--- src/rtl/hazard_ctrl_pkg.sv ---
`default_nettype none
// ============================================================================
// Module      : hazard_ctrl_pkg
// Description : Shared types and constants for the pipeline hazard sequencer:
//               FSM state encoding and EX operand forwarding select codes.
// Revision    : 1.0 - initial release
// ============================================================================
package hazard_ctrl_pkg;

    // Sequencer states: normal issue, or holding the pipe for a multi-cycle MDU op
    typedef enum logic [0:0] {
        ST_RUN      = 1'b0,
        ST_MDU_WAIT = 1'b1
    } hz_state_t;

    // EX operand source selects
    localparam logic [1:0] FWD_RF  = 2'b00;  // value read from the register file
    localparam logic [1:0] FWD_MEM = 2'b01;  // result sitting in EX/MEM
    localparam logic [1:0] FWD_WB  = 2'b10;  // result sitting in MEM/WB

endpackage : hazard_ctrl_pkg
`default_nettype wire

--- src/rtl/hazard_ctrl_fwd_unit.sv ---
`default_nettype none
// ============================================================================
// Module      : hazard_ctrl_fwd_unit
// Description : Combinational operand forwarding select for one EX source
//               operand. The younger result (EX/MEM) wins over MEM/WB, and x0
//               is never forwarded since it is hard-wired to zero.
// Revision    : 1.0 - initial release
// ============================================================================
module hazard_ctrl_fwd_unit
    import hazard_ctrl_pkg::*;
(
    input  logic [4:0] rs_i,
    input  logic [4:0] mem_rd_i,
    input  logic       mem_wen_i,
    input  logic [4:0] wb_rd_i,
    input  logic       wb_wen_i,
    output logic [1:0] sel_o
);

    logic w_mem_hit;
    logic w_wb_hit;

    assign w_mem_hit = mem_wen_i && (mem_rd_i != 5'd0) && (mem_rd_i == rs_i);
    assign w_wb_hit  = wb_wen_i  && (wb_rd_i  != 5'd0) && (wb_rd_i  == rs_i);

    // Select the most recent producer of the operand
    always_comb begin
        sel_o = FWD_RF;
        if (w_mem_hit) begin
            sel_o = FWD_MEM;
        end else if (w_wb_hit) begin
            sel_o = FWD_WB;
        end
    end

endmodule : hazard_ctrl_fwd_unit
`default_nettype wire

--- src/rtl/hazard_ctrl.sv ---
`default_nettype none
// ============================================================================
// Module      : hazard_ctrl
// Description : Pipeline sequencer for the 5-stage core. Handles load-use
//               stalls, operand forwarding, EX-resolved branch/jump flushes
//               and the multi-cycle MDU hand-shake. Keeps saturating stall
//               and flush performance counters and a sticky MDU timeout flag.
// Revision    : 1.0 - initial release
// ============================================================================
module hazard_ctrl
    import hazard_ctrl_pkg::*;
#(
    parameter int CNT_W       = 32,
    parameter int MDU_TIMEOUT = 64
) (
    input  logic             clk,
    input  logic             rst_cpu,
    input  logic [4:0]       id_rs1,
    input  logic [4:0]       id_rs2,
    input  logic             id_rs1_use,
    input  logic             id_rs2_use,
    input  logic [4:0]       ex_rd,
    input  logic             ex_wen,
    input  logic             ex_load,
    input  logic             ex_mdu,
    input  logic [4:0]       ex_rs1,
    input  logic [4:0]       ex_rs2,
    input  logic [4:0]       mem_rd,
    input  logic [4:0]       wb_rd,
    input  logic             mem_wen,
    input  logic             wb_wen,
    input  logic             ex_flush,
    input  logic             mdu_done,
    output logic             pc_stall,
    output logic             if_id_stall,
    output logic             if_id_flush,
    output logic             id_ex_stall,
    output logic             id_ex_flush,
    output logic             ex_mem_flush,
    output logic             mdu_start,
    output logic [1:0]       fwd_a,
    output logic [1:0]       fwd_b,
    output logic             mdu_err,
    output logic [CNT_W-1:0] stall_cnt,
    output logic [CNT_W-1:0] flush_cnt
);

    localparam int                 c_TMO_W   = $clog2(MDU_TIMEOUT + 1);
    localparam logic [c_TMO_W-1:0] c_TMO_MAX = c_TMO_W'(MDU_TIMEOUT);
    localparam logic [c_TMO_W-1:0] c_TMO_ONE = c_TMO_W'(1);
    localparam logic [CNT_W-1:0]   c_CNT_ONE = CNT_W'(1);

    hz_state_t          r_state_q;
    hz_state_t          w_state_d;
    logic [c_TMO_W-1:0] r_tmo_q;
    logic [c_TMO_W-1:0] w_tmo_d;
    logic               r_err_q;
    logic               w_err_d;
    logic               r_guard_q;
    logic               w_guard_d;
    logic [CNT_W-1:0]   r_stall_cnt_q;
    logic [CNT_W-1:0]   r_flush_cnt_q;

    logic               w_lu;
    logic               w_flush_acc;
    logic               w_release;
    logic [1:0]         w_fwd_a;
    logic [1:0]         w_fwd_b;

    // ------------------------------------------------------------------
    // Forwarding for both EX operands
    // ------------------------------------------------------------------
    hazard_ctrl_fwd_unit u_fwd_a (
        .rs_i      (ex_rs1),
        .mem_rd_i  (mem_rd),
        .mem_wen_i (mem_wen),
        .wb_rd_i   (wb_rd),
        .wb_wen_i  (wb_wen),
        .sel_o     (w_fwd_a)
    );

    hazard_ctrl_fwd_unit u_fwd_b (
        .rs_i      (ex_rs2),
        .mem_rd_i  (mem_rd),
        .mem_wen_i (mem_wen),
        .wb_rd_i   (wb_rd),
        .wb_wen_i  (wb_wen),
        .sel_o     (w_fwd_b)
    );

    // Forwarding is forced to the register file while the core is in reset
    assign fwd_a = rst_cpu ? FWD_RF : w_fwd_a;
    assign fwd_b = rst_cpu ? FWD_RF : w_fwd_b;

    // A load result is not available until MEM, so a dependent ID instruction must wait
    assign w_lu = ex_load && ex_wen && (ex_rd != 5'd0) &&
                  ((id_rs1_use && (id_rs1 == ex_rd)) ||
                   (id_rs2_use && (id_rs2 == ex_rd)));

    // Next-state and control outputs; flush outranks MDU issue outranks load-use
    always_comb begin
        w_state_d    = r_state_q;
        w_tmo_d      = r_tmo_q;
        w_err_d      = r_err_q;
        w_flush_acc  = 1'b0;
        w_release    = 1'b0;
        pc_stall     = 1'b0;
        if_id_stall  = 1'b0;
        if_id_flush  = 1'b0;
        id_ex_stall  = 1'b0;
        id_ex_flush  = 1'b0;
        ex_mem_flush = 1'b0;
        mdu_start    = 1'b0;

        case (r_state_q)
            ST_RUN: begin
                if (ex_flush) begin
                    // Younger instructions are wrong-path: squash them, no stall needed
                    if_id_flush = 1'b1;
                    id_ex_flush = 1'b1;
                    w_flush_acc = 1'b1;
                end else if (ex_mdu && !r_guard_q) begin
                    mdu_start    = 1'b1;
                    pc_stall     = 1'b1;
                    if_id_stall  = 1'b1;
                    id_ex_stall  = 1'b1;
                    ex_mem_flush = 1'b1;
                    w_tmo_d      = '0;
                    w_state_d    = ST_MDU_WAIT;
                end else if (w_lu) begin
                    pc_stall    = 1'b1;
                    if_id_stall = 1'b1;
                    id_ex_flush = 1'b1;
                end
            end
            ST_MDU_WAIT: begin
                if (mdu_done) begin
                    // Result is valid now: let it flow into EX/MEM this cycle
                    w_release = 1'b1;
                    w_state_d = ST_RUN;
                end else begin
                    pc_stall     = 1'b1;
                    if_id_stall  = 1'b1;
                    id_ex_stall  = 1'b1;
                    ex_mem_flush = 1'b1;
                    if (r_tmo_q != c_TMO_MAX) begin
                        w_tmo_d = r_tmo_q + c_TMO_ONE;
                    end
                    if (w_tmo_d == c_TMO_MAX) begin
                        w_err_d = 1'b1;
                    end
                end
            end
            default: begin
                w_state_d = ST_RUN;
            end
        endcase

        if (rst_cpu) begin
            w_flush_acc  = 1'b0;
            w_release    = 1'b0;
            pc_stall     = 1'b0;
            if_id_stall  = 1'b0;
            if_id_flush  = 1'b0;
            id_ex_stall  = 1'b0;
            id_ex_flush  = 1'b0;
            ex_mem_flush = 1'b0;
            mdu_start    = 1'b0;
        end
    end

    // The finished MDU op is still in EX right after release; block its re-issue once
    always_comb begin
        w_guard_d = r_guard_q;
        if (w_release) begin
            w_guard_d = 1'b1;
        end else if (!id_ex_stall) begin
            w_guard_d = 1'b0;
        end
    end

    // State, timeout, sticky error and issue-guard registers
    always_ff @(posedge clk) begin
        if (rst_cpu) begin
            r_state_q <= ST_RUN;
            r_tmo_q   <= '0;
            r_err_q   <= 1'b0;
            r_guard_q <= 1'b0;
        end else begin
            r_state_q <= w_state_d;
            r_tmo_q   <= w_tmo_d;
            r_err_q   <= w_err_d;
            r_guard_q <= w_guard_d;
        end
    end

    // Saturating performance counters
    always_ff @(posedge clk) begin
        if (rst_cpu) begin
            r_stall_cnt_q <= '0;
            r_flush_cnt_q <= '0;
        end else begin
            if (pc_stall && !(&r_stall_cnt_q)) begin
                r_stall_cnt_q <= r_stall_cnt_q + c_CNT_ONE;
            end
            if (w_flush_acc && !(&r_flush_cnt_q)) begin
                r_flush_cnt_q <= r_flush_cnt_q + c_CNT_ONE;
            end
        end
    end

    assign mdu_err   = r_err_q;
    assign stall_cnt = r_stall_cnt_q;
    assign flush_cnt = r_flush_cnt_q;

endmodule : hazard_ctrl
`default_nettype wire

--- config.mk ---
export PLATFORM = asap7
export DESIGN_NAME = hazard_ctrl
export DESIGN_NICKNAME = d
export VERILOG_FILES = /design/src/rtl/hazard_ctrl_pkg.sv /design/src/rtl/hazard_ctrl_fwd_unit.sv /design/src/rtl/hazard_ctrl.sv
export SDC_FILE = /design/constraint.sdc
export NUM_CORES = 1
export LEC_CHECK = 0
export BUFFER_PORTS_ARGS = -buffer_cell BUFx2_ASAP7_75t_R
export CAP_MARGIN = 20
export CORE_UTILIZATION = 50
export CORNER = TC
export DETAILED_ROUTE_END_ITERATION = 7
export GPL_ROUTABILITY_DRIVEN = 0
export PLACE_DENSITY = 0.8
export REMOVE_ABC_BUFFERS = 1
export SYNTH_ARGS = -nofsm -noshare
export SYNTH_HDL_FRONTEND = slang
export SYNTH_HIERARCHICAL = 1
export SYNTH_MINIMUM_KEEP_SIZE = 0
export SYNTH_SLANG_ARGS = --single-unit
--- constraint.sdc ---
# times in ps, capacitances in fF
create_clock -name clk -period 347 [get_ports clk]
set_input_delay 52.05 -clock clk [delete_from_list [all_inputs] [get_ports clk]]
set_output_delay 52.05 -clock clk [all_outputs]
set_load 2 [all_outputs]
After elaboration in Yosys (flattened, before gate mapping)
Index checks and enable logic that the tools add are counted.
{"block": "classes", "n_addsub": 3, "bitwise_logic": 2, "n_reduce_logical": 25, "n_eq_ne": 12, "muxes": 37}
{"op": "adder 32 x 1 -> 32 bit, second input constant", "n": 2}
{"op": "AND reduction 32 bit", "n": 2}
{"op": "two-way mux 7 bit", "n": 6}
{"op": "== test 5 bit", "n": 6}
{"op": "two-way mux 1 bit", "n": 22}
{"op": "nonzero test 5 bit", "n": 3}
{"op": "logical AND 1 bit", "n": 14}
{"op": "one-hot mux 7 bit (2 select lines)", "n": 1}
{"op": "two-way mux 2 bit", "n": 6}
{"op": "adder 7 x 1 -> 7 bit, second input constant", "n": 1}
{"op": "== test 7 bit, second input constant", "n": 1}
{"op": "!= test 7 bit, second input constant", "n": 1}
{"op": "!= test 2 bit, second input constant", "n": 3}
{"op": "AND reduction 3 bit", "n": 2}
{"op": "one-hot mux 1 bit (2 select lines)", "n": 2}
{"op": "logical NOT 1 bit", "n": 3}
{"op": "!= test 2 x 1 -> 1 bit, second input constant", "n": 1}
{"op": "inverter 1 bit", "n": 2}
{"op": "logical OR 1 bit", "n": 1}
{"block": "totals", "register_bits": 74, "wordCells": 85, "output_inout_bits": 76}

Depth between registers and ports, before layout
Gate-level depths: netlist of the first run.
{"block": "depth", "word_depth": 10, "ltp_mapped": 9}

Hierarchy
Netlist of the first run, hierarchy kept.
{"module": "hazard_ctrl", "seq_area_each_um2": 21.578, "n_inst": 1, "cells_each": 479, "area_each_um2": 57.999}
{"module": "hazard_ctrl_fwd_unit", "seq_area_each_um2": 0.000, "n_inst": 2, "cells_each": 22, "area_each_um2": 2.814}

Least setup slack after synthesis of the first run
No wires, ideal clock.
{"block": "synth_timing", "path_kind": "register to register", "startpoint": "register r_flush_cnt_q[4] (netlist: flush_cnt[4])", "endpoint": "register r_flush_cnt_q[19] (netlist: flush_cnt[19])", "path_slack_ps": -20.8, "required_ps": 326.7, "period_less_slack_ps": 367.8, "stages_incl_launch_ff": 9, "setup_time_ps": 20.3, "path_buffers": 1, "t_arrival_ps": 347.5, "cell_sequence": "DFFHQNx1 > OR5x1 > OR5x1 > BUFx3 > OR2x2 > OR3x1 > OR5x1 > NAND2x1 > AND3x2"}
{"block": "synth_via", "elab_chain_len": 3, "elab_cells_between_ends": 4, "classes_between": "add/sub (1); reduce/logical (3)"}
{"item": "start: declaration", "line": "hazard_ctrl.sv:62", "source": "logic [CNT_W-1:0] r_flush_cnt_q;"}
{"item": "start signal: assignment", "line": "hazard_ctrl.sv:207", "source": "r_flush_cnt_q <= r_flush_cnt_q + c_CNT_ONE;"}
{"item": "parallel branches: the longest is 3 deep, another holds adder 32 x 1 -> 32 bit"}
Parallel ways; which one is timed is not known.
A chain may end at the register's enable or synchronous reset.

Final worst setup path of the first run
{"block": "layout_timing", "startpoint": "register r_flush_cnt_q[4] (netlist: flush_cnt[4])", "endpoint": "register r_flush_cnt_q[22] (netlist: flush_cnt[22])"}
The elaborated chain is that of the path after synthesis.

==> impl_metrics.tcl, run 1 <==
set metrics [dict create \
    status "finished, final reports clean" \
    synth-seq-cells 74 \
    grtUsageTotal_pct 9.41 \
    numCtsBuffers 9 \
    syn2layout_area_growth_pct 27.0 \
    io_pins 122 \
    postLayoutCellArea_um2 80.8 \
    crit_path_max_fanout 6 \
    p_sw_share_pct 24.4 \
    dr.pass1.iters 4 \
    max_freq_mhz 2930 \
    cts-root-buf "BUFx4" \
    grt_pass1_vias 5077 \
    finalPower_mw 0.480 \
    die-area_um2 176 \
    num_vias 5205 \
    reg2reg_from "flush_cnt[4]$_SDFFE_PP0P_" \
    hold_path_class "in -> reg" \
    rows 41 \
    final-seq-area_um2 21.6 \
    p_comb_share_pct 13.0 \
    n_antenna_cell 0 \
    die_x_um 13.3 \
    period_minus_slack_ps 341 \
    critPathRequiredTime_ps 399 \
    ir_drop_v 0.00351 \
    synthesis.area_um2 63.6 \
    drtAntennaViolNets 0 \
    worst_slew_pin_slew_ps 138 \
    crit_arrival_ps 393 \
    r2r_slack_ps 6 \
    drive_above_1_share_pct 44.2 \
    syn_inst 523 \
    worst_setup_path_end_kind "flip-flop" \
    yosys.area.top_type "DFFHQNx1" \
    crit_path_start_kind "flip-flop" \
    path_clk_slew_ps 22 \
    vias_per_cell 6.65 \
    rr_worst_depth 8 \
    synth_cell_types 29 \
    synth.avg_cell_area_um2 0.122 \
    hold_viol 0 \
    worstSkewPairLatency_ps 63 \
    seqPwrFrac_pct 52.7 \
    rsz0062_at_grt "yes" \
    power_frac_clock_pct 34.3 \
    die_h_um 13.3 \
    endpoint "flush_cnt[22]$_SDFFE_PP0P_" \
    relSlewSlack_pct 57.0 \
    io_buffer_count 121 \
    dp_hpwl_um 1080 \
    fin_nets 742 \
    drcViolationCount 0 \
    p_switching_mw 0.117 \
    initial_core_util_pct 51.2 \
    p_leak_nw 82.8 \
    synthTopCellsByArea "DFFHQNx1, XNOR2x2, INVx1" \
    fin_skew_ps 4.14 \
    multi_input_area_um2 37.1 \
    grt_first_pass_wirelength_um 2210 \
    maxSlewViolCount 0 \
    grt_max_degree 61 \
    fillerInstances 665 \
    p_int_mw 0.363 \
    cts_tree "built" \
    synth_top_area_share_pct 33.9 \
    core-area_um2 124 \
    dpl-instance-area_um2 78.0 \
    cts_max_level 3 \
    wl_per_cell_um 1.74 \
    startpoint "flush_cnt[4]$_SDFFE_PP0P_" \
    detail_route.wirelength_um 1360 \
    cap_violations 0 \
    yosysSeqAreaShare_pct 33.9 \
    cts_sinks 74 \
    post-route-period-util_pct 98.3 \
    worstSetupPathType "reg -> reg" \
    regToRegEndpoint "flush_cnt[22]$_SDFFE_PP0P_" \
    cts_max_path_buffers 2 \
    overflow 0 \
    powerDensity_mw_per_mm2 5940 \
    setup_viol 0 \
    yosysWarnings 34 \
    first_iter_violations 79 \
]
cell usage in the layout, fill, tap and decap left out, types with 18 or more instances in the layout:
cell type,netlist,final
NAND2x1,23,22
AND2x2,23,22
BUFx2,19,124
INVx1,85,82
OR4x1,23,23
BUFx3,1,59
OAI21x1,18,18
NOR2x1,19,19
XNOR2x2,30,30
OR3x1,33,33
AND3x1,36,36
AO21x1,28,28
OA21x2,18,18
DFFHQNx1,74,74
cell families (layout without fill, tap and decap cells):
kind of cell | count (synthesis) | count (layout) | synth area share (%)
AND/OR/NAND/NOR | 213 | 213 | 32.4
buffers and inverters | 105 | 283 | 8.16
AO/OA/AOI/OAI | 95 | 95 | 16.3
flip-flops | 74 | 74 | 33.9
XOR/XNOR | 36 | 36 | 9.21
state kept, by name (all words and copies together), names as in the netlist:
register and count:
r_tmo_q 7, flush_cnt 32, r_guard_q 1, r_state_q 1, mdu_err 1, stall_cnt 32
how the worst min path moves through the flow:
stage,from,end,depth (start not counted)
after floorplan,rst_cpu,flush_cnt[25]$_SDFFE_PP0P_,1
after global placement,flush_cnt[31]$_SDFFE_PP0P_,flush_cnt[31]$_SDFFE_PP0P_,1
after detailed placement,stall_cnt[16]$_SDFFE_PP0P_,stall_cnt[16]$_SDFFE_PP0P_,1
after CTS,mdu_done,r_guard_q$_SDFFE_PP0P_,2
after global routing,mdu_done,r_guard_q$_SDFFE_PP0P_,2
final,mdu_done,r_guard_q$_SDFFE_PP0P_,2
area by class of cell:
class                   instances  area share, %
multi-input cells             344           46.0
flip-flops and latches         74           26.7
repair buffers                182           17.7
inverters                      85           4.69
well taps                      82           2.96
clock buffers                  15           1.95
clock inverters                 1         0.0902
synthesized netlist by cell type (all sizes together):
| cell type | n |
|---|---|
| BUF | 20 |
| DFFHQN | 74 |
| OR3 | 33 |
| OAI21 | 18 |
| AND4 | 7 |
| NOR3 | 4 |
| OR2 | 16 |
| AND2 | 23 |
| AOI22 | 1 |
| NOR2 | 21 |
| AND3 | 37 |
| AOI21 | 10 |
| AO221 | 1 |
| OA21 | 18 |
| XNOR2 | 36 |
| OR4 | 23 |
| NAND2 | 23 |
| OA211 | 14 |
| AND5 | 10 |
| AOI211 | 4 |
| OR5 | 16 |
| OA31 | 1 |
| AO21 | 28 |
| INV | 85 |
through the flow:
step	TNS, ps	hold WS [ps]	std cells	util (%)	setup WS [ps]
6_report	0	22.9	783	65.0	5.88
5_1_grt	-1.94	18.1	783	65.0	-1.27
4_1_cts	0	21.3	776	64.3	0.0858
3_5_place_dp	-23.2	57.4	758	62.8	-12.1
3_3_place_gp	-11.4	56.4	758	62.8	-8.69
2_1_floorplan	-2840	46.8	503	-	-158
critical path: stages, from the launching register on:
cell and delay (ps):
DFFHQNx1 55, OR5x1 53, OR5x1 62, BUFx3 30
NOR3x1 25, NAND2x2 19, OR3x1 36, XNOR2x2 30
AND2x2 19
timing repair:
item,in CTS,in global routing
setup buffers,2,7
pin swaps,2,7
setup endpoints to repair,6,9
hold endpoints to repair,0,0
hold buffers,0,0
gates resized for setup,2,5
routing by layer:
metal / share of wire [%] / GRT usage [%] / routed length (µm)
M2: 35 / 19.5 / 481
M3: 48 / 18.9 / 660
M4: 13 / 4.97 / 175
M5: 3.2 / 2.83 / 44
M6: 0 / 0 / 0
M7: 0 / 0 / 0
power by group through the flow:
stage          clock, mW  sequential [mW]  combinational, mW
2_1_floorplan          0            0.264             0.0343
3_3_place_gp           0            0.264             0.0589
3_5_place_dp           0            0.264             0.0598
4_1_cts            0.165            0.253             0.0603
5_1_grt            0.174            0.253             0.0650
6_report           0.165            0.253             0.0624
No activity file was read; power rests on OpenSTA's default activity.
==> run 2, diff against run 1 <==
Settings changed: CORE_ASPECT_RATIO set to 0.9.
==> impl_metrics.tcl, run 2 (synthesis gave the netlist of run 1 again) <==
set metrics [dict create \
    cp_top_family "simple AND/OR/NAND/NOR gates" \
    core-area_um2 125 \
    grt_use_m3_pct 19.2 \
    reg2reg_from "flush_cnt[4]$_SDFFE_PP0P_" \
    grt_first_pass_wirelength_um 2230 \
    use_m4_pct 4.86 \
    cts_max_path_buffers 2 \
    r2r_slack_ps 3 \
    crit_path_max_fanout 3 \
    worstSetupPathType "reg -> reg" \
    die_h_um 12.7 \
    drtAntennaViolNets 0 \
    detail_route.wirelength_um 1370 \
    cap_violations 0 \
    io_pins 122 \
    startpoint "flush_cnt[4]$_SDFFE_PP0P_" \
    path_cells "OR5x1 -> OR5x1 -> OR2x2 -> OR3x1 -> OR5x1 -> NAND2x1 -> AND3x2" \
    maxSlewViolCount 0 \
    powerDensity_mw_per_mm2 6170 \
    postLayoutCellArea_um2 80.3 \
    cts_tree "built" \
    crit_path_start_kind "flip-flop" \
    critPathRequiredTime_ps 396 \
    setup_viol 0 \
    fin_nets 736 \
    cts_max_level 3 \
    fin_skew_ps 4.29 \
    final_common_cell "BUFx2" \
    die_x_um 13.9 \
    drive_above_1_share_pct 43.6 \
    period_minus_slack_ps 344 \
    worst_setup_path_end_kind "flip-flop" \
    ir_drop_v 0.00256 \
    cts_sinks 74 \
    min_path_cells 2 \
    hold_buffers 0 \
    path_depth 7 \
    grtUsageTotal_pct 9.58 \
    grt_pass1_vias 4960 \
    cts-root-buf "BUFx4" \
    n_antenna_cell 0 \
    overflow 0 \
    syn2layout_area_growth_pct 26.1 \
    path_clk_slew_ps 21 \
    critPathBufInv 0 \
    status "finished, final reports clean" \
    dr.pass1.iters 4 \
    setup-tns-final_ps 0 \
    hold_viol 0 \
    critPathMostFrequentCell "OR5x1" \
    io_buffer_count 121 \
    worst_slew_pin_slew_ps 140 \
    grt_use_m2_pct 20.2 \
    p_leak_nw 82.1 \
    post-route-period-util_pct 99.1 \
    worstSkewPairLatency_ps 63 \
    max_freq_mhz 2910 \
    crit_arrival_ps 393 \
    pre_cts_ws_ps 2.16 \
    crit_slowest_cell "OR5x1" \
    regToRegEndpoint "flush_cnt[19]$_SDFFE_PP0P_" \
    layout_common_cells "BUFx2, INVx1, DFFHQNx1" \
    dp_hpwl_um 1090 \
    num_vias 5220 \
    grt_max_degree 61 \
    hold_start "mdu_done" \
    vias_per_cell 6.75 \
    numCtsBuffers 9 \
    initial_core_util_pct 51.1 \
    wl_per_cell_um 1.77 \
    dpl-instance-area_um2 77.6 \
    rr_worst_depth 7 \
    first_iter_violations 73 \
    rows 39 \
    worst_slack_ps 3.26 \
    endpoint "flush_cnt[19]$_SDFFE_PP0P_" \
    grt.busiest_layer "M2" \
    relSlewSlack_pct 56.4 \
    drcViolationCount 0 \
    slowest_delay_ps 60 \
    post-route-util_pct 64.5 \
    hold_path_class "in -> reg" \
    die-area_um2 176 \
]
-- run 2: power breakdown --
group | switching (mW) | internal [mW]
Sequential | 0.000955 | 0.252
Combinational | 0.0303 | 0.0314
Clock | 0.0840 | 0.0962
Total | 0.115 | 0.380
-- run 2: per-layer routing --
layer / up-vias / wire length [µm] / part of all wire [%]
M2: 2727 / 497 / 36
M7: - / 0 / 0
M1: 2123 / - / -
M3: 319 / 652 / 48
M6: 0 / 0 / 0
M4: 51 / 180 / 13
M5: 0 / 35 / 2.6
-- run 2: stage by stage --
stage          hold WS (ps)  total power [mW]  std cells
2_1_floorplan          46.8             0.299        503
3_3_place_gp           56.4             0.323        750
3_5_place_dp           58.5             0.324        750
4_1_cts                22.0             0.495        767
5_1_grt                19.6             0.508        773
6_report               25.9             0.495        773
-- run 2: timing repair --
item / 4_1_cts / 5_1_grt
setup buffers: 1 / 6
gates cloned: 0 / 0
pin swaps: 0 / 2
resized for setup: 3 / 3
endpoints found under the hold margin: 0 / 0
setup endpoints to repair: 2 / 7
-- run 2: worst min path at each step --
stage | slack, ps | end
2_1_floorplan | 47 | flush_cnt[25]$_SDFFE_PP0P_
3_3_place_gp | 56 | flush_cnt[31]$_SDFFE_PP0P_
3_5_place_dp | 58 | stall_cnt[16]$_SDFFE_PP0P_
4_1_cts | 22 | r_guard_q$_SDFFE_PP0P_
5_1_grt | 20 | r_guard_q$_SDFFE_PP0P_
6_report | 26 | r_guard_q$_SDFFE_PP0P_
-- run 2: cell type report --
class	instances	area [µm²]
Fill cell	621	44.3
Multi-Input combinational cell	344	37.0
Sequential cell	74	21.6
Timing Repair Buffer	176	13.7
Inverter	85	3.79
Tap cell	78	2.27
Clock buffer	16	1.87
-- run 2: worst reg2reg max path, stage by stage (launching register included) --
cell,delay (ps)
DFFHQNx1,55
OR5x1,53
OR5x1,60
OR2x2,30
OR3x1,34
OR5x1,54
NAND2x1,14
AND3x2,29
==> run 3, diff against run 2 <==
Settings changed: ABC_CLOCK_PERIOD_IN_PS set to 347, CELL_PAD_IN_SITES_DETAIL_PLACEMENT set to 1, CELL_PAD_IN_SITES_GLOBAL_PLACEMENT set to 2, CORE_UTILIZATION 50 to 31, REMOVE_ABC_BUFFERS 1 to unset.
==> impl_metrics.tcl, run 3 (synthesis gave the netlist of run 1 again) <==
set metrics [dict create \
    p_int_mw 0.408 \
    worstSkewPairLatency_ps 64 \
    fin_skew_ps 4.39 \
    initial_core_util_pct 31.3 \
    crit_path_max_fanout 7 \
    vias_per_cell 6.67 \
    cts_max_path_buffers 2 \
    numCtsBuffers 9 \
    cts_max_level 3 \
    slowest_delay_ps 57 \
    fin_nets 746 \
    grt_max_degree 61 \
    io_pins 122 \
    power_frac_clock_pct 40.3 \
    crit_arrival_ps 395 \
    worstSetupPathType "reg -> reg" \
    maxSlewViolCount 0 \
    io_buffer_count 121 \
    grt_first_pass_wirelength_um 2640 \
    p_comb_share_pct 12.1 \
    die-area_um2 267 \
    worst_setup_path_end_kind "flip-flop" \
    grtUsageTotal_pct 7.56 \
    layout_common_cells "BUFx2, INVx1, DFFHQNx1" \
    relSlewSlack_pct 53.9 \
    final_common_cell "BUFx2" \
    drtAntennaViolNets 0 \
    critPathRequiredTime_ps 398 \
    die_h_um 15.6 \
    setup_viol 0 \
    p_sw_share_pct 23.3 \
    finalPower_mw 0.532 \
    first_iter_violations 97 \
    path_cells "OR5x1 -> OR5x1 -> BUFx3 -> NOR3x1 -> NAND2x2 -> OR3x1 -> XNOR2x2 -> AND2x2" \
    cts_tree "built" \
    place_inst 775 \
    path_clk_slew_ps 23 \
    dpl-instance-area_um2 78.6 \
    die_x_um 17.1 \
    rsz0062_at_grt "yes" \
    cp_top_family "simple AND/OR/NAND/NOR gates" \
    period_minus_slack_ps 344 \
    rows 50 \
    core-area_um2 203 \
    seqPwrFrac_pct 47.6 \
    worst_slew_pin_slew_ps 147 \
    drcViolationCount 0 \
    critPathBufInv 1 \
    syn2layout_area_growth_pct 29.4 \
    detail_route.wirelength_um 1640 \
    cap_violations 0 \
    synth_nets 569 \
    dr.pass1.iters 4 \
    wl_per_cell_um 2.03 \
    pre_cts_ws_ps 6.36 \
    p_leak_nw 85.0 \
    post-route-period-util_pct 99.0 \
    dp_hpwl_um 1290 \
    crit_path_start_kind "flip-flop" \
    crit_slowest_cell "OR5x1" \
    critPathMostFrequentCell "OR5x1" \
    drive_above_1_share_pct 44.5 \
    cts_sinks 74 \
    ir_drop_v 0.00175 \
    hold_buffers 0 \
    grt_pass1_vias 5395 \
    n_antenna_cell 0 \
    worst_slack_ps 3.43 \
    overflow 0 \
    cts-root-buf "BUFx4" \
    finalNonFillerCells 805 \
    hold_viol 0 \
    status "finished, final reports clean" \
    max_freq_mhz 2910 \
    hold_path_class "in -> reg" \
    p_switching_mw 0.124 \
    whs_ps 24.9 \
    postLayoutCellArea_um2 82.3 \
    powerDensity_mw_per_mm2 6460 \
    num_vias 5371 \
]
-- run 3: cell count changes in the layout (fill, tap and decap cells not counted), moves of 2 or more --
cell | previous run | this run
INVx3 | 0 | 2
BUFx2 | 124 | 119
BUFx4f | 1 | 4
BUFx3 | 53 | 63
-- run 3: final cells by class --
type                    instances  area [µm²]
multi-input cells             344        37.1
inverters                      85        3.78
flip-flops and latches         74        21.6
fillers                      1309         121
well taps                     100        2.92
repair buffers                186        14.7
clock buffers                  15        2.20
clock inverters                 1      0.0729
-- run 3: worst paths after layout --
check	depth (start not counted)	end	slack (ps)	from
worst max-delay path	8	flush_cnt[22]$_SDFFE_PP0P_	3	flush_cnt[3]$_SDFFE_PP0P_
worst min-delay path	2	r_guard_q$_SDFFE_PP0P_	25	mdu_done
worst max register to register	8	flush_cnt[22]$_SDFFE_PP0P_	3	flush_cnt[3]$_SDFFE_PP0P_
worst min register to register	1	flush_cnt[31]$_SDFFE_PP0P_	58	flush_cnt[31]$_SDFFE_PP0P_
-- run 3: per-layer routing --
layer / global-route usage (%) / routed length, µm / vias to the layer above
M4: 2.90 / 148 / 71
M3: 15.2 / 775 / 275
M5: 2.53 / 62 / 0
M1: - / - / 2143
M7: 0 / 0 / -
M2: 16.1 / 651 / 2882
M6: 0 / 0 / 0
-- run 3: repair_timing --
item                                    CTS  global route
pin swaps                                 6            10
endpoints found under the setup margin    4            12
setup buffers                            11             4
gates resized for setup                   7             3
-- run 3: power groups by stage --
stage | Combinational (mW) | Clock [mW] | Sequential (mW)
3_5_place_dp | 0.0610 | 0 | 0.264
3_3_place_gp | 0.0603 | 0 | 0.264
6_report | 0.0645 | 0.215 | 0.253
4_1_cts | 0.0647 | 0.217 | 0.253
2_1_floorplan | 0.0382 | 0 | 0.264
5_1_grt | 0.0676 | 0.226 | 0.253
-- run 3: per-stage QoR --
| stage | utilization (%) | TNS (ps) |
|---|---|---|
| after global placement | 38.6 | 0 |
| after CTS | 40.3 | 0 |
| after global routing | 40.5 | -24.2 |
| after detailed placement | 38.6 | 0 |
| after floorplan | - | -9.82 |
| final | 40.5 | 0 |
